$ cat src/rtl/cs_out_buffer.sv
// Elastic output buffer behind the CS smoothing core: discards the warm-up samples,
// queues Y words in a first-word-fall-through FIFO and counts words lost to overflow.
module cs_out_buffer #(
    parameter int DEPTH  = 8,
    parameter int WARMUP = 9
) (
    input  logic                     clk,
    input  logic                     reset,
    input  logic [9:0]               y_in,
    input  logic                     flush,
    output logic [9:0]               out_data,
    output logic                     out_valid,
    input  logic                     out_ready,
    output logic                     overflow,
    output logic [7:0]               drop_cnt,
    output logic [$clog2(DEPTH):0]   level
);

    localparam int PW = $clog2(DEPTH);
    localparam int LW = PW + 1;
    localparam int WW = $clog2(WARMUP + 1);
    localparam logic [LW-1:0] FULL      = LW'(DEPTH);
    localparam logic [WW-1:0] WARM_DONE = WW'(WARMUP);

    logic [9:0]    mem [DEPTH];
    logic [WW-1:0] wcnt_q, wcnt_d;
    logic [PW-1:0] wptr_q, wptr_d;
    logic [PW-1:0] rptr_q, rptr_d;
    logic [LW-1:0] level_q, level_d;
    logic [9:0]    data_q, data_d;
    logic          valid_q, valid_d;
    logic          ovf_q, ovf_d;
    logic [7:0]    drop_q, drop_d;
    logic          push, pop, wr_en;

    assign push = (wcnt_q == WARM_DONE) && !flush;
    assign pop  = valid_q && out_ready;

    always_comb begin
        wcnt_d  = wcnt_q;
        wptr_d  = wptr_q;
        rptr_d  = rptr_q;
        level_d = level_q;
        data_d  = data_q;
        valid_d = valid_q;
        ovf_d   = ovf_q;
        drop_d  = drop_q;
        wr_en   = 1'b0;
        if (flush) begin
            wcnt_d  = '0;
            wptr_d  = '0;
            rptr_d  = '0;
            level_d = '0;
            data_d  = '0;
            valid_d = 1'b0;
            ovf_d   = 1'b0;
            drop_d  = '0;
        end else begin
            if (wcnt_q != WARM_DONE) begin
                wcnt_d = wcnt_q + 1'b1;
            end
            // A full FIFO still accepts a word when the head leaves on the same edge.
            if (push && (pop || level_q != FULL)) begin
                wr_en  = 1'b1;
                wptr_d = wptr_q + 1'b1;
            end
            if (push && !pop && level_q == FULL) begin
                ovf_d = 1'b1;
                if (drop_q != 8'hFF) begin
                    drop_d = drop_q + 8'd1;
                end
            end
            if (pop) begin
                rptr_d = rptr_q + 1'b1;
            end
            if (wr_en && !pop) begin
                level_d = level_q + 1'b1;
            end else if (pop && !wr_en) begin
                level_d = level_q - 1'b1;
            end
            valid_d = (level_d != '0);
            // Registered head: bypass the incoming word when it lands in the head slot.
            if (level_d != '0) begin
                data_d = (wr_en && rptr_d == wptr_q) ? y_in : mem[rptr_d];
            end
        end
    end

    always_ff @(posedge clk) begin
        if (wr_en) begin
            mem[wptr_q] <= y_in;
        end
    end

    always_ff @(posedge clk or posedge reset) begin
        if (reset) begin
            wcnt_q  <= '0;
            wptr_q  <= '0;
            rptr_q  <= '0;
            level_q <= '0;
            data_q  <= '0;
            valid_q <= 1'b0;
            ovf_q   <= 1'b0;
            drop_q  <= '0;
        end else begin
            wcnt_q  <= wcnt_d;
            wptr_q  <= wptr_d;
            rptr_q  <= rptr_d;
            level_q <= level_d;
            data_q  <= data_d;
            valid_q <= valid_d;
            ovf_q   <= ovf_d;
            drop_q  <= drop_d;
        end
    end

    assign out_data  = data_q;
    assign out_valid = valid_q;
    assign overflow  = ovf_q;
    assign drop_cnt  = drop_q;
    assign level     = level_q;

endmodule

$ cat config.mk
export PLATFORM = asap7
export DESIGN_NAME = cs_out_buffer
export DESIGN_NICKNAME = d
export VERILOG_FILES = /design/src/rtl/cs_out_buffer.sv
export SDC_FILE = /design/constraint.sdc
export NUM_CORES = 1
export LEC_CHECK = 0
export ABC_AREA = 1
export BUFFER_PORTS_ARGS = -buffer_cell BUFx2_ASAP7_75t_R
export CAP_MARGIN = 15
export CORE_MARGIN = 1.5
export CORE_UTILIZATION = 45
export CORNER = WC
export DETAILED_ROUTE_END_ITERATION = 8
export SLEW_MARGIN = 25
export SYNTH_ARGS = -nofsm -noshare
export SYNTH_HDL_FRONTEND = slang
export SYNTH_SLANG_ARGS = --single-unit
$ cat constraint.sdc
# times in ps, capacitances in fF
create_clock -name clk -period 700 [get_ports clk]
set_input_delay 0 -clock clk [delete_from_list [all_inputs] [get_ports clk]]
set_output_delay 0 -clock clk [all_outputs]
set_load 2 [all_outputs]
==> results.md, run 1 <==
* Status: finished clean
* Endpoints failing setup at 0
* Clock buffer depth at 2
* Slew HR at 42.8%
* Worst path required time at 790 ps
* Port Buf Inserts at 37
* Arrival @ worst endpoint at 682 ps
* Die X at 17.7 um
* Fin crit share at 84.7%
* Total CTS buffers at 17
* Routed Wire Length at 2010 um
* Comb power frac at 39.0%
* CTS root buf: BUFx4
* Ys async rst share at 29.8%
* Vias at 6601
* Share of layout cells above drive strength 1 at 29.2%
* CTS tree: built
* Gpl congestion at 0.543
* NetSw at 215 uW
* Tightest hold margin at 2.68 ps
* Hpwl dp at 1310 um
* Critical Path Start Type: flip-flop
* Worst skew pair latency at 124 ps
* Iteration count of the initial detailed-routing pass at 3
* CP endpoint kind: flip-flop
* Seq pwr share at 27.3%
* Worst-path clk slew at 21 ps
* Most used DFF post-synth: DFFHQNx1
* Leakage power total at 1370 nW
* CP Buf/Inv Count at 2
* Seq cells post-synth at 114
* Final min period at 593 ps
* Fmax achieved at 1690 MHz
* GR Overflow Total at 0
* CP Cell Sequence: INVx3 -> NAND2x2 -> NOR2x1 -> NAND3x1 -> NAND2x1 -> INVx2 -> AOI21x1 -> NOR2x1 -> OAI21x1 -> NAND2x2 -> NAND2x2
* N_diodes at 0
* Std cell rows at 53
* Synth Area per Inst at 0.133 um2
* Slowest stage delay, CP at 115 ps
* Post-route cell area at 112 um2
* RSZ-0062 raised after global routing: no
* Power Internal at 371 uW
* Die Height at 17.7 um
* Max Cap Violations at 0
* Wire per inst at 2.11 um
* Clk_skew at 10.5 ps
* Yosys warnings at 1
* Placed Area at 102 um2
* Area growth from synthesis to final layout at 15.7%
* Htree depth at 4
* Largest net degree at the start of global routing at 41
* Worst setup path class: flip-flop to flip-flop
* Worst slack at placement at 116 ps
* Hold Crit Class: primary input to flip-flop
* Post-CTS sizing at 0
* Synth cell types at 28
* First-pass GRT wire length at 3200 um
* Combinational family with the most area after synthesis: simple AND/OR/NAND/NOR gates
* Fin Setup TNS at 0 ps
* Vias in the first global route at 6057
* Max FO, Critical Path at 10
* CP max-delay cell: DFFASRHQNx1
* Final antenna-violating net count at 0
* Core area at 209 um2
* Ports at 38
* Clock power share at 33.7%
* Adder-cell share of the synthesized area at 0%
* Slew Limit Fails at 0
* Area of the mapped netlist at 96.8 um2
* Sw Share at 36.6%
* Post-synthesis compound-gate area fraction at 25.6%
* Final #Nets at 847
* Worst Slack Setup Final at 107 ps
* Maximum VDD drop at 2010 uV
* Tot GR Track Use at 8.19%
* Routed vias/inst at 6.93
* Post-Synthesis Cells at 726
* Power per cell area at 5250 nW/um2
* Initial Util at 46.2%
* Xor/xnor share of the synthesized area at 1.82%
* Worst Max-Slew Pin Slew at 183 ps
* DRC at 0
* Sequential area share after synthesis at 37.4%
* Final Hold Vio Count at 0
* Die area at 312 um2
* Most frequent CP cell: NAND2x2
* Clk sinks at 114
* Critical path's top delay family: simple AND/OR/NAND/NOR gates
* DRT iter0 DRCs at 128
* Simple-Gate Fraction of Synth Area at 28.3%
==> worst paths after layout <==
check	start	end	slack (ps)	cells past startpoint
max	out_valid$_DFF_PP0_	out_data[9]$_DFFE_PP0P_	107	11
min	out_ready	rptr_q[1]$_DFF_PP0_	3	6
max reg2reg	out_valid$_DFF_PP0_	out_data[9]$_DFFE_PP0P_	107	11
min reg2reg	drop_cnt[4]$_DFFE_PP0P_	drop_cnt[4]$_DFFE_PP0P_	91	1
max in group asynchronous	reset	wptr_q[2]$_DFFE_PP0P_	589	8
min in group asynchronous	reset	wcnt_q[2]$_DFFE_PP0P_	18	7
==> layout make-up <==
cell class / instances / area (um2)
Tap cell: 106 / 3.09
Timing Repair Buffer: 111 / 9.14
Fill cell: 1089 / 97.4
Clock buffer: 27 / 5.66
Inverter: 45 / 2.16
Clock inverter: 5 / 0.335
Sequential cell: 114 / 36.2
Tie cell: 34 / 1.49
Multi-Input combinational cell: 510 / 54.0
==> cells by family (layout without fill, tap and decap cells) <==
| kind of cell | after synthesis | in the layout |
|---|---|---|
| xor+xnor | 11 | 11 |
| simple gates | 270 | 270 |
| compound gates | 229 | 229 |
| flops | 114 | 114 |
| other cells | 1 | 34 |
| buf+inv | 101 | 188 |
==> cells in the final DEF, fill, tap and decap left out, types with 2 or more instances in the layout <==
| cell type | netlist | layout |
|---|---|---|
| DFFASRHQNx1 | 34 | 34 |
| BUFx10 | 1 | 20 |
| DFFHQNx1 | 80 | 80 |
| NAND3x1 | 28 | 28 |
| BUFx4f | 2 | 4 |
| INVx1 | 38 | 36 |
| INVx3 | 2 | 7 |
| OA21x2 | 53 | 53 |
| NAND2x2 | 19 | 19 |
| NOR2x2 | 5 | 5 |
| BUFx2 | 38 | 97 |
| NOR2x1 | 117 | 117 |
| AOI21x1 | 72 | 72 |
| AND3x1 | 11 | 11 |
| TIEHIx1 | 1 | 34 |
| NAND2x1 | 74 | 74 |
| OR4x1 | 4 | 4 |
| BUFx24 | 0 | 3 |
| OAI21x1 | 64 | 64 |
| XOR2x2 | 10 | 10 |
| BUFx12f | 0 | 2 |
| BUFx3 | 15 | 5 |
| AO21x1 | 39 | 39 |
| OR3x1 | 5 | 5 |
| INVx2 | 5 | 7 |
| BUFx4 | 0 | 2 |
| BUFx6f | 0 | 4 |
| AND2x2 | 5 | 5 |
==> sequential cells by signal, summed over array words and instances (netlist names), 3 cells and up <==
name and cells:
level 4, rptr_q 3, mem 80, out_data 10, wcnt_q 4, wptr_q 3
drop_cnt 8
==> synthesized netlist by cell type (all sizes together), types with 4 or more instances <==
cell type	number	area, um2
OR3	5	0.437
OAI21	64	7.46
OA21	53	5.41
AND3	11	0.962
DFFASRHQN	34	12.9
AND2	5	0.437
OR4	4	0.408
XOR2	10	1.60
INV	45	2.10
BUF	56	4.52
NOR2	122	11.0
AO21	39	3.41
DFFHQN	80	23.3
NAND3	29	4.78
AOI21	72	8.40
NAND2	93	9.24
==> worst min-delay path: stages <==
cell and delay, ps:
BUFx2 19, BUFx2 31, INVx1 17, NOR2x2 24
NAND3x1 28, AND3x1 29
==> power by group through the flow <==
stage	sequential, mW	combinational, mW	clock, mW
finish	0.161	0.229	0.198
global route	0.161	0.242	0.205
CTS	0.161	0.231	0.200
detailed placement	0.165	0.227	0
global placement	0.165	0.225	0
floorplan	0.163	0.196	0
==> layer usage <==
metal | GRT usage (%) | vias up | routed length (um)
M7 | 0 | - | 0
M6 | 0 | 0 | 0
M5 | 1.44 | 0 | 23
M4 | 1.95 | 30 | 139
M3 | 16.8 | 274 | 1020
M2 | 19.4 | 3747 | 828
M1 | - | 2550 | -
==> per-stage QoR <==
| stage | power (mW) | cells | utilization (%) |
|---|---|---|---|
| after global routing | 0.608 | 952 | 53.5 |
| final | 0.588 | 952 | 53.5 |
| after CTS | 0.591 | 950 | 53.4 |
| after floorplan | 0.359 | 759 | - |
| after global placement | 0.389 | 864 | 48.3 |
| after detailed placement | 0.392 | 868 | 48.8 |
==> what timing repair did <==
action,4_1_cts,5_1_grt
hold endpoints to repair,141,0
setup buffers,0,0
hold buffers,50,0
Power figures use the tool's default switching activity.
==> inputs of run 2 (changes only) <==
==> constraint.sdc (replaced) <==
# times in ps, capacitances in fF
create_clock -name clk -period 580 [get_ports clk]
set_input_delay 0 -clock clk [delete_from_list [all_inputs] [get_ports clk]]
set_output_delay 0 -clock clk [all_outputs]
set_load 2 [all_outputs]
==> results.md, run 2 (synthesized netlist as in run 1, its figures left out) <==
* Status: finished clean
* Die area at 312 um2 (unchanged)
* Die Height at 17.7 um (unchanged)
* Leakage power total at 1350 nW (-1.7%)
* Fin cells at 963 (+1.2%)
* Hold Crit Class: primary input to flip-flop
* Commonest non-fill, non-tap cell in the layout: NOR2x1
* Routed vias/inst at 6.82 (-1.6%)
* Final antenna-violating net count at 0 (unchanged)
* Share of layout cells above drive strength 1 at 30.2% (+1.0 points)
* Fill count at 1116 (+2.5%)
* Tot GR Track Use at 8.22% (+0.026 points)
* Hpwl dp at 1370 um (+4.6%)
* Ports at 38 (unchanged)
* CTS root buf: BUFx4
* Iteration count of the initial detailed-routing pass at 2 (-1)
* Htree depth at 4 (unchanged)
* Arrival @ worst endpoint at 661 ps (-22 ps)
* Critical Path Start Type: flip-flop
* Gpl congestion at 0.543 (about the same)
* Vias at 6570 (-0.47%)
* Vias in the first global route at 6284 (+3.7%)
* Final min period at 547 ps (-45.8 ps)
* N_diodes at 0 (unchanged)
* Inst Count DP at 882 (+1.6%)
* CP endpoint kind: flip-flop
* Wire per inst at 2.08 um (-1.3%)
* Power per cell area at 6020 nW/um2 (+15%)
* CP Cell Sequence: NOR2x2 -> INVx1 -> NOR2x1 -> AND3x1 -> AND3x1 -> BUFx2 -> NOR2x1 -> AO21x1 -> BUFx2
* Most frequent cells in the layout: 117 x NOR2x1, 112 x BUFx2, 80 x DFFHQNx1
* Largest net degree at the start of global routing at 41 (unchanged)
* Tightest hold margin at 9.29 ps (+6.61 ps)
* Worst skew pair latency at 122 ps (-2 ps)
* Clock buffer depth at 2 (unchanged)
* Slew Limit Fails at 0 (unchanged)
* Worst Slack Setup Final at 33.2 ps (-74.2 ps)
* Critical path's top delay family: simple AND/OR/NAND/NOR gates
* Worst setup path class: flip-flop to flip-flop
* Std cell rows at 53 (unchanged)
* Worst Max-Slew Pin Slew at 181 ps (-2.38 ps)
* Worst slack at placement at 47.5 ps (-68.4 ps)
* FF+latch area at 36.2 um2 (unchanged)
* Port Buf Inserts at 37 (unchanged)
* DRT iter0 DRCs at 74 (-42%)
* GR Overflow Total at 0 (unchanged)
* Die X at 17.7 um (unchanged)
* RSZ-0062 raised after global routing: no
* Total CTS buffers at 17 (unchanged)
* CP Buf/Inv Count at 3 (+1)
* Maximum VDD drop at 2380 uV (+19%)
* Final core utilization at 53.2% (-0.29 points)
* Worst path required time at 694 ps (-96 ps)
* Fmax achieved at 1830 MHz (+8.4%)
* Clk_skew at 7.87 ps (-2.62 ps)
* Clk sinks at 114 (unchanged)
* Worst-path clk slew at 21 ps (about the same)
* Slew HR at 43.5% (+0.74 points)
* Max Cap Violations at 0 (unchanged)
* Multi-input logic area at 54.0 um2 (unchanged)
* Largest reg by FF count: mem
* Endpoints failing setup at 0 (unchanged)
* CTS tree: built
* Slowest stage delay, CP at 116 ps (about the same)
* Area growth from synthesis to final layout at 15.1%
* Initial Util at 46.2% (unchanged)
* Max FFs per register at 80 (unchanged)
* DRC at 0 (unchanged)
* Fin crit share at 94.3% (+9.6 points)
* Core area at 209 um2 (unchanged)
* Routed Wire Length at 2000 um (-0.20%)
* Max FO, Critical Path at 14 (+4)
* First-pass GRT wire length at 3230 um (+0.88%)
* CP max-delay cell: DFFASRHQNx1
* Fin Setup TNS at 0 ps (unchanged)
* Final #Nets at 860 (+1.5%)
* Final Hold Vio Count at 0 (unchanged)
run 2: changes by cell type in the layout (fill, tap and decap cells not counted):
cell / previous run / this run
BUFx12f: 2 / 0
BUFx2: 97 / 112
BUFx24: 3 / 0
BUFx3: 5 / 8
BUFx4: 2 / 1
BUFx4f: 4 / 6
BUFx5: 1 / 3
BUFx6f: 4 / 2
INVx1: 36 / 35
INVx3: 7 / 5
run 2: routing by layer:
metal  vias to the layer above  global-route usage (%)  wire length (um)
M7                           -                       0                 0
M6                           0                       0                 0
M5                           0                    1.65                24
M4                          24                    1.93               140
M3                         285                    16.9              1000
M2                        3687                    19.4               838
M1                        2574                       -                 -
run 2: worst register-to-register path, stage delays in order (launching register included):
cell and delay, ps:
DFFASRHQNx1 116, NOR2x2 38, INVx1 30, NOR2x1 51, AND3x1 69, AND3x1 54, BUFx2 79, NOR2x1 36
AO21x1 37, BUFx2 29
run 2: where the power goes:
group,switching [mW],internal (mW)
combinational,0.173,0.101
sequential,0.00788,0.185
clock,0.0723,0.130
run 2: area by class of cell:
cell class / count / area share [%]
repair buffers: 124 / 8.58
multi-input cells: 510 / 48.4
clock buffers: 28 / 4.33
inverters: 45 / 1.94
well taps: 106 / 2.77
clock inverters: 2 / 0.131
tie cells: 34 / 1.33
flip-flops and latches: 114 / 32.5
run 2: repair_timing:
action	in CTS	in global routing
setup buffers	0	0
hold buffers	51	0
endpoints found under the hold margin	123	0
resized for setup	0	0
run 2: final timing paths:
check | start | end | slack (ps) | cells after the start
max | wcnt_q[3]$_DFFE_PP0P_ | mem[0][3]$_DFFE_PP_ | 33 | 9
min | out_ready | rptr_q[1]$_DFF_PP0_ | 9 | 6
max reg2reg | wcnt_q[3]$_DFFE_PP0P_ | mem[0][3]$_DFFE_PP_ | 33 | 9
min reg2reg | drop_cnt[3]$_DFFE_PP0P_ | drop_cnt[3]$_DFFE_PP0P_ | 90 | 1
max in group asynchronous | reset | out_data[5]$_DFFE_PP0P_ | 491 | 8
min in group asynchronous | reset | wcnt_q[3]$_DFFE_PP0P_ | 18 | 7
run 2: through the flow:
stage,cell area [um2],power (mW)
after floorplan,98.3,0.433
after global placement,102,0.469
after detailed placement,103,0.470
after CTS,111,0.675
after global routing,111,0.696
final,111,0.671
==> inputs of run 3 (changes only) <==
--- a/config.mk
+++ b/config.mk
@@ -12,6 +12,7 @@
 export CORE_UTILIZATION = 45
 export CORNER = WC
 export DETAILED_ROUTE_END_ITERATION = 8
+export REMOVE_ABC_BUFFERS = 1
 export SLEW_MARGIN = 25
 export SYNTH_ARGS = -nofsm -noshare
 export SYNTH_HDL_FRONTEND = slang
==> results.md, run 3 (synthesized netlist as in run 1, its figures left out) <==
* Worst-path clk slew at 20 ps (about the same)
* Leakage power total at 1360 nW (+0.94%)
* Seq pwr share at 27.6% (-1.2 points)
* Max FFs per register at 80 (unchanged)
* Final #Nets at 853 (-0.81%)
* Fmax achieved at 1800 MHz (-1.3%)
* Max Cap Violations at 0 (unchanged)
* Fin Setup TNS at 0 ps (unchanged)
* Wire length on M2 at 817 um (-2.5%)
* Vias at 6495 (-1.1%)
* CP endpoint kind: flip-flop
* CP Buf/Inv Count at 2 (-1)
* Slew Limit Fails at 0 (unchanged)
* Tot GR Track Use at 8.07% (-0.15 points)
* Max Used Layer: M5
* First-pass GRT wire length at 3180 um (-1.4%)
* RSZ-0062 raised after global routing: no
* Largest reg by FF count: mem
* Final antenna-violating net count at 0 (unchanged)
* Worst Max-Slew Pin Slew at 189 ps (+8.44 ps)
* Endpoints failing setup at 0 (unchanged)
* Die Height at 17.7 um (unchanged)
* Final min period at 554 ps (+7.40 ps)
* Core area at 209 um2 (unchanged)
* M3 wire length at 996 um (-0.40%)
* NetSw at 258 uW (+2.0%)
* Hpwl dp at 1310 um (-4.3%)
* Clk sinks at 114 (unchanged)
* CTS tree: built
* Comb power frac at 39.5% (-1.5 points)
* Most frequent cells in the layout: 117 x NOR2x1, 101 x BUFx2, 80 x DFFHQNx1
* Routed Wire Length at 1970 um (-1.6%)
* Port Buf Inserts at 37 (unchanged)
* Die area at 312 um2 (unchanged)
* Sw Share at 37.0% (-0.78 points)
* Hold Crit Class: primary input to flip-flop
* Fin crit share at 95.6% (+1.3 points)
* Post-CTS sizing at 0 (unchanged)
* GR Overflow Total at 0 (unchanged)
* Worst setup path class: flip-flop to flip-flop
* Routed vias/inst at 6.78 (-0.63%)
* Htree depth at 4 (unchanged)
* Power Internal at 439 uW (+5.4%)
* Wire per inst at 2.06 um (-1.1%)
* Std cell rows at 53 (unchanged)
* Arrival @ worst endpoint at 639 ps (-21 ps)
* Final Power at 698 uW (+4.1%)
* Iteration count of the initial detailed-routing pass at 3 (+1)
* Clock power share at 32.8% (+2.6 points)
* Final Hold Vio Count at 0 (unchanged)
* Clock buffer depth at 2 (unchanged)
* Status: finished clean
* DRT iter0 DRCs at 68 (-8.1%)
* Ports at 38 (unchanged)
* Slowest stage delay, CP at 108 ps (-8 ps)
* Worst path required time at 665 ps (-29 ps)
* Largest net degree at the start of global routing at 42 (+2.4%)
* CP max-delay cell: DFFASRHQNx1
* N_diodes at 0 (unchanged)
* Area growth from synthesis to final layout at 15.5%
* Slew HR at 40.9% (-2.6 points)
* CP Cell Sequence: INVx3 -> NAND2x2 -> OAI21x1 -> NAND2x1 -> BUFx2 -> OAI21x1 -> AOI21x1 -> NOR2x1 -> OAI21x1 -> NAND2x2 -> NAND2x2
* Vias in the first global route at 6113 (-2.7%)
* DRC at 0 (unchanged)
* Worst skew pair latency at 121 ps (about the same)
* Post-CTS Setup Inserts at 0 (unchanged)
* Gpl congestion at 0.521 (-4.0%)
* CTS root buf: BUFx4
* Critical path's top delay family: simple AND/OR/NAND/NOR gates
* Total CTS buffers at 17 (unchanged)
* Max FO, Critical Path at 13 (-1)
* Die X at 17.7 um (unchanged)
* Power per cell area at 6250 nW/um2 (+3.8%)
* Share of layout cells above drive strength 1 at 29.7% (-0.53 points)
* Clk_skew at 8.49 ps (+0.613 ps)
* Critical Path Start Type: flip-flop
* M4 Wirelength at 134 um (-4.3%)
* Initial Util at 46.2% (unchanged)
* Commonest non-fill, non-tap cell in the layout: NOR2x1
* Maximum VDD drop at 2610 uV (+9.3%)
-- run 3: path summary, 6_finish.rpt --
check	from	end	slack, ps	cells after the start
min in group asynchronous	reset	wcnt_q[3]$_DFFE_PP0P_	20	7
worst max register to register	out_valid$_DFF_PP0_	out_data[0]$_DFFE_PP0P_	26	11
worst min register to register	drop_cnt[3]$_DFFE_PP0P_	drop_cnt[3]$_DFFE_PP0P_	90	1
worst min-delay path	flush	out_valid$_DFF_PP0_	7	5
worst max-delay path	out_valid$_DFF_PP0_	out_data[0]$_DFFE_PP0P_	26	11
max in group asynchronous	reset	out_data[0]$_DFFE_PP0P_	466	8
-- run 3: area by class of cell --
type                            instances  area (um2)
Sequential cell                       114        36.2
Fill cell                            1132        97.6
Inverter                               45        2.16
Multi-Input combinational cell        510        54.0
Clock buffer                           27        5.39
Timing Repair Buffer                  117        9.16
Tie cell                               34        1.49
Clock inverter                          5       0.365
Tap cell                              106        3.09
-- run 3: power by group through the flow --
stage / combinational [mW] / sequential, mW / clock (mW)
5_1_grt: 0.293 / 0.194 / 0.238
3_5_place_dp: 0.273 / 0.198 / 0
3_3_place_gp: 0.271 / 0.198 / 0
6_report: 0.276 / 0.193 / 0.229
4_1_cts: 0.279 / 0.193 / 0.232
2_1_floorplan: 0.258 / 0.198 / 0
-- run 3: tightest hold or removal path, stage by stage --
cell,delay [ps]
BUFx2,19
BUFx2,23
BUFx2,35
AOI21x1,17
BUFx5,49
-- run 3: metrics by stage --
stage | utilization [%] | setup slack (ps) | cell area [um2] | std cells | hold WS, ps
detailed placement | 48.9 | 34.1 | 102 | 875 | 21.0
CTS | 53.4 | 28.5 | 112 | 958 | 5.02
global placement | 48.7 | 43.1 | 102 | 873 | 61.0
global route | 53.4 | 8.34 | 112 | 958 | 5.74
floorplan | - | -487 | 93.8 | 703 | -7.18
finish | 53.4 | 25.8 | 112 | 958 | 7.20
-- run 3: metal layers --
metal / up-vias / GRT usage [%]
M3: 259 / 17.0
M6: 0 / 0
M2: 3654 / 18.8
M1: 2562 / -
M5: 0 / 1.43
M7: - / 0
M4: 20 / 1.76
-- run 3: repair_timing --
| item | CTS | global route |
|---|---|---|
| setup endpoints to repair | 0 | 0 |
| hold buffers | 51 | 0 |
| hold endpoints to repair | 133 | 0 |
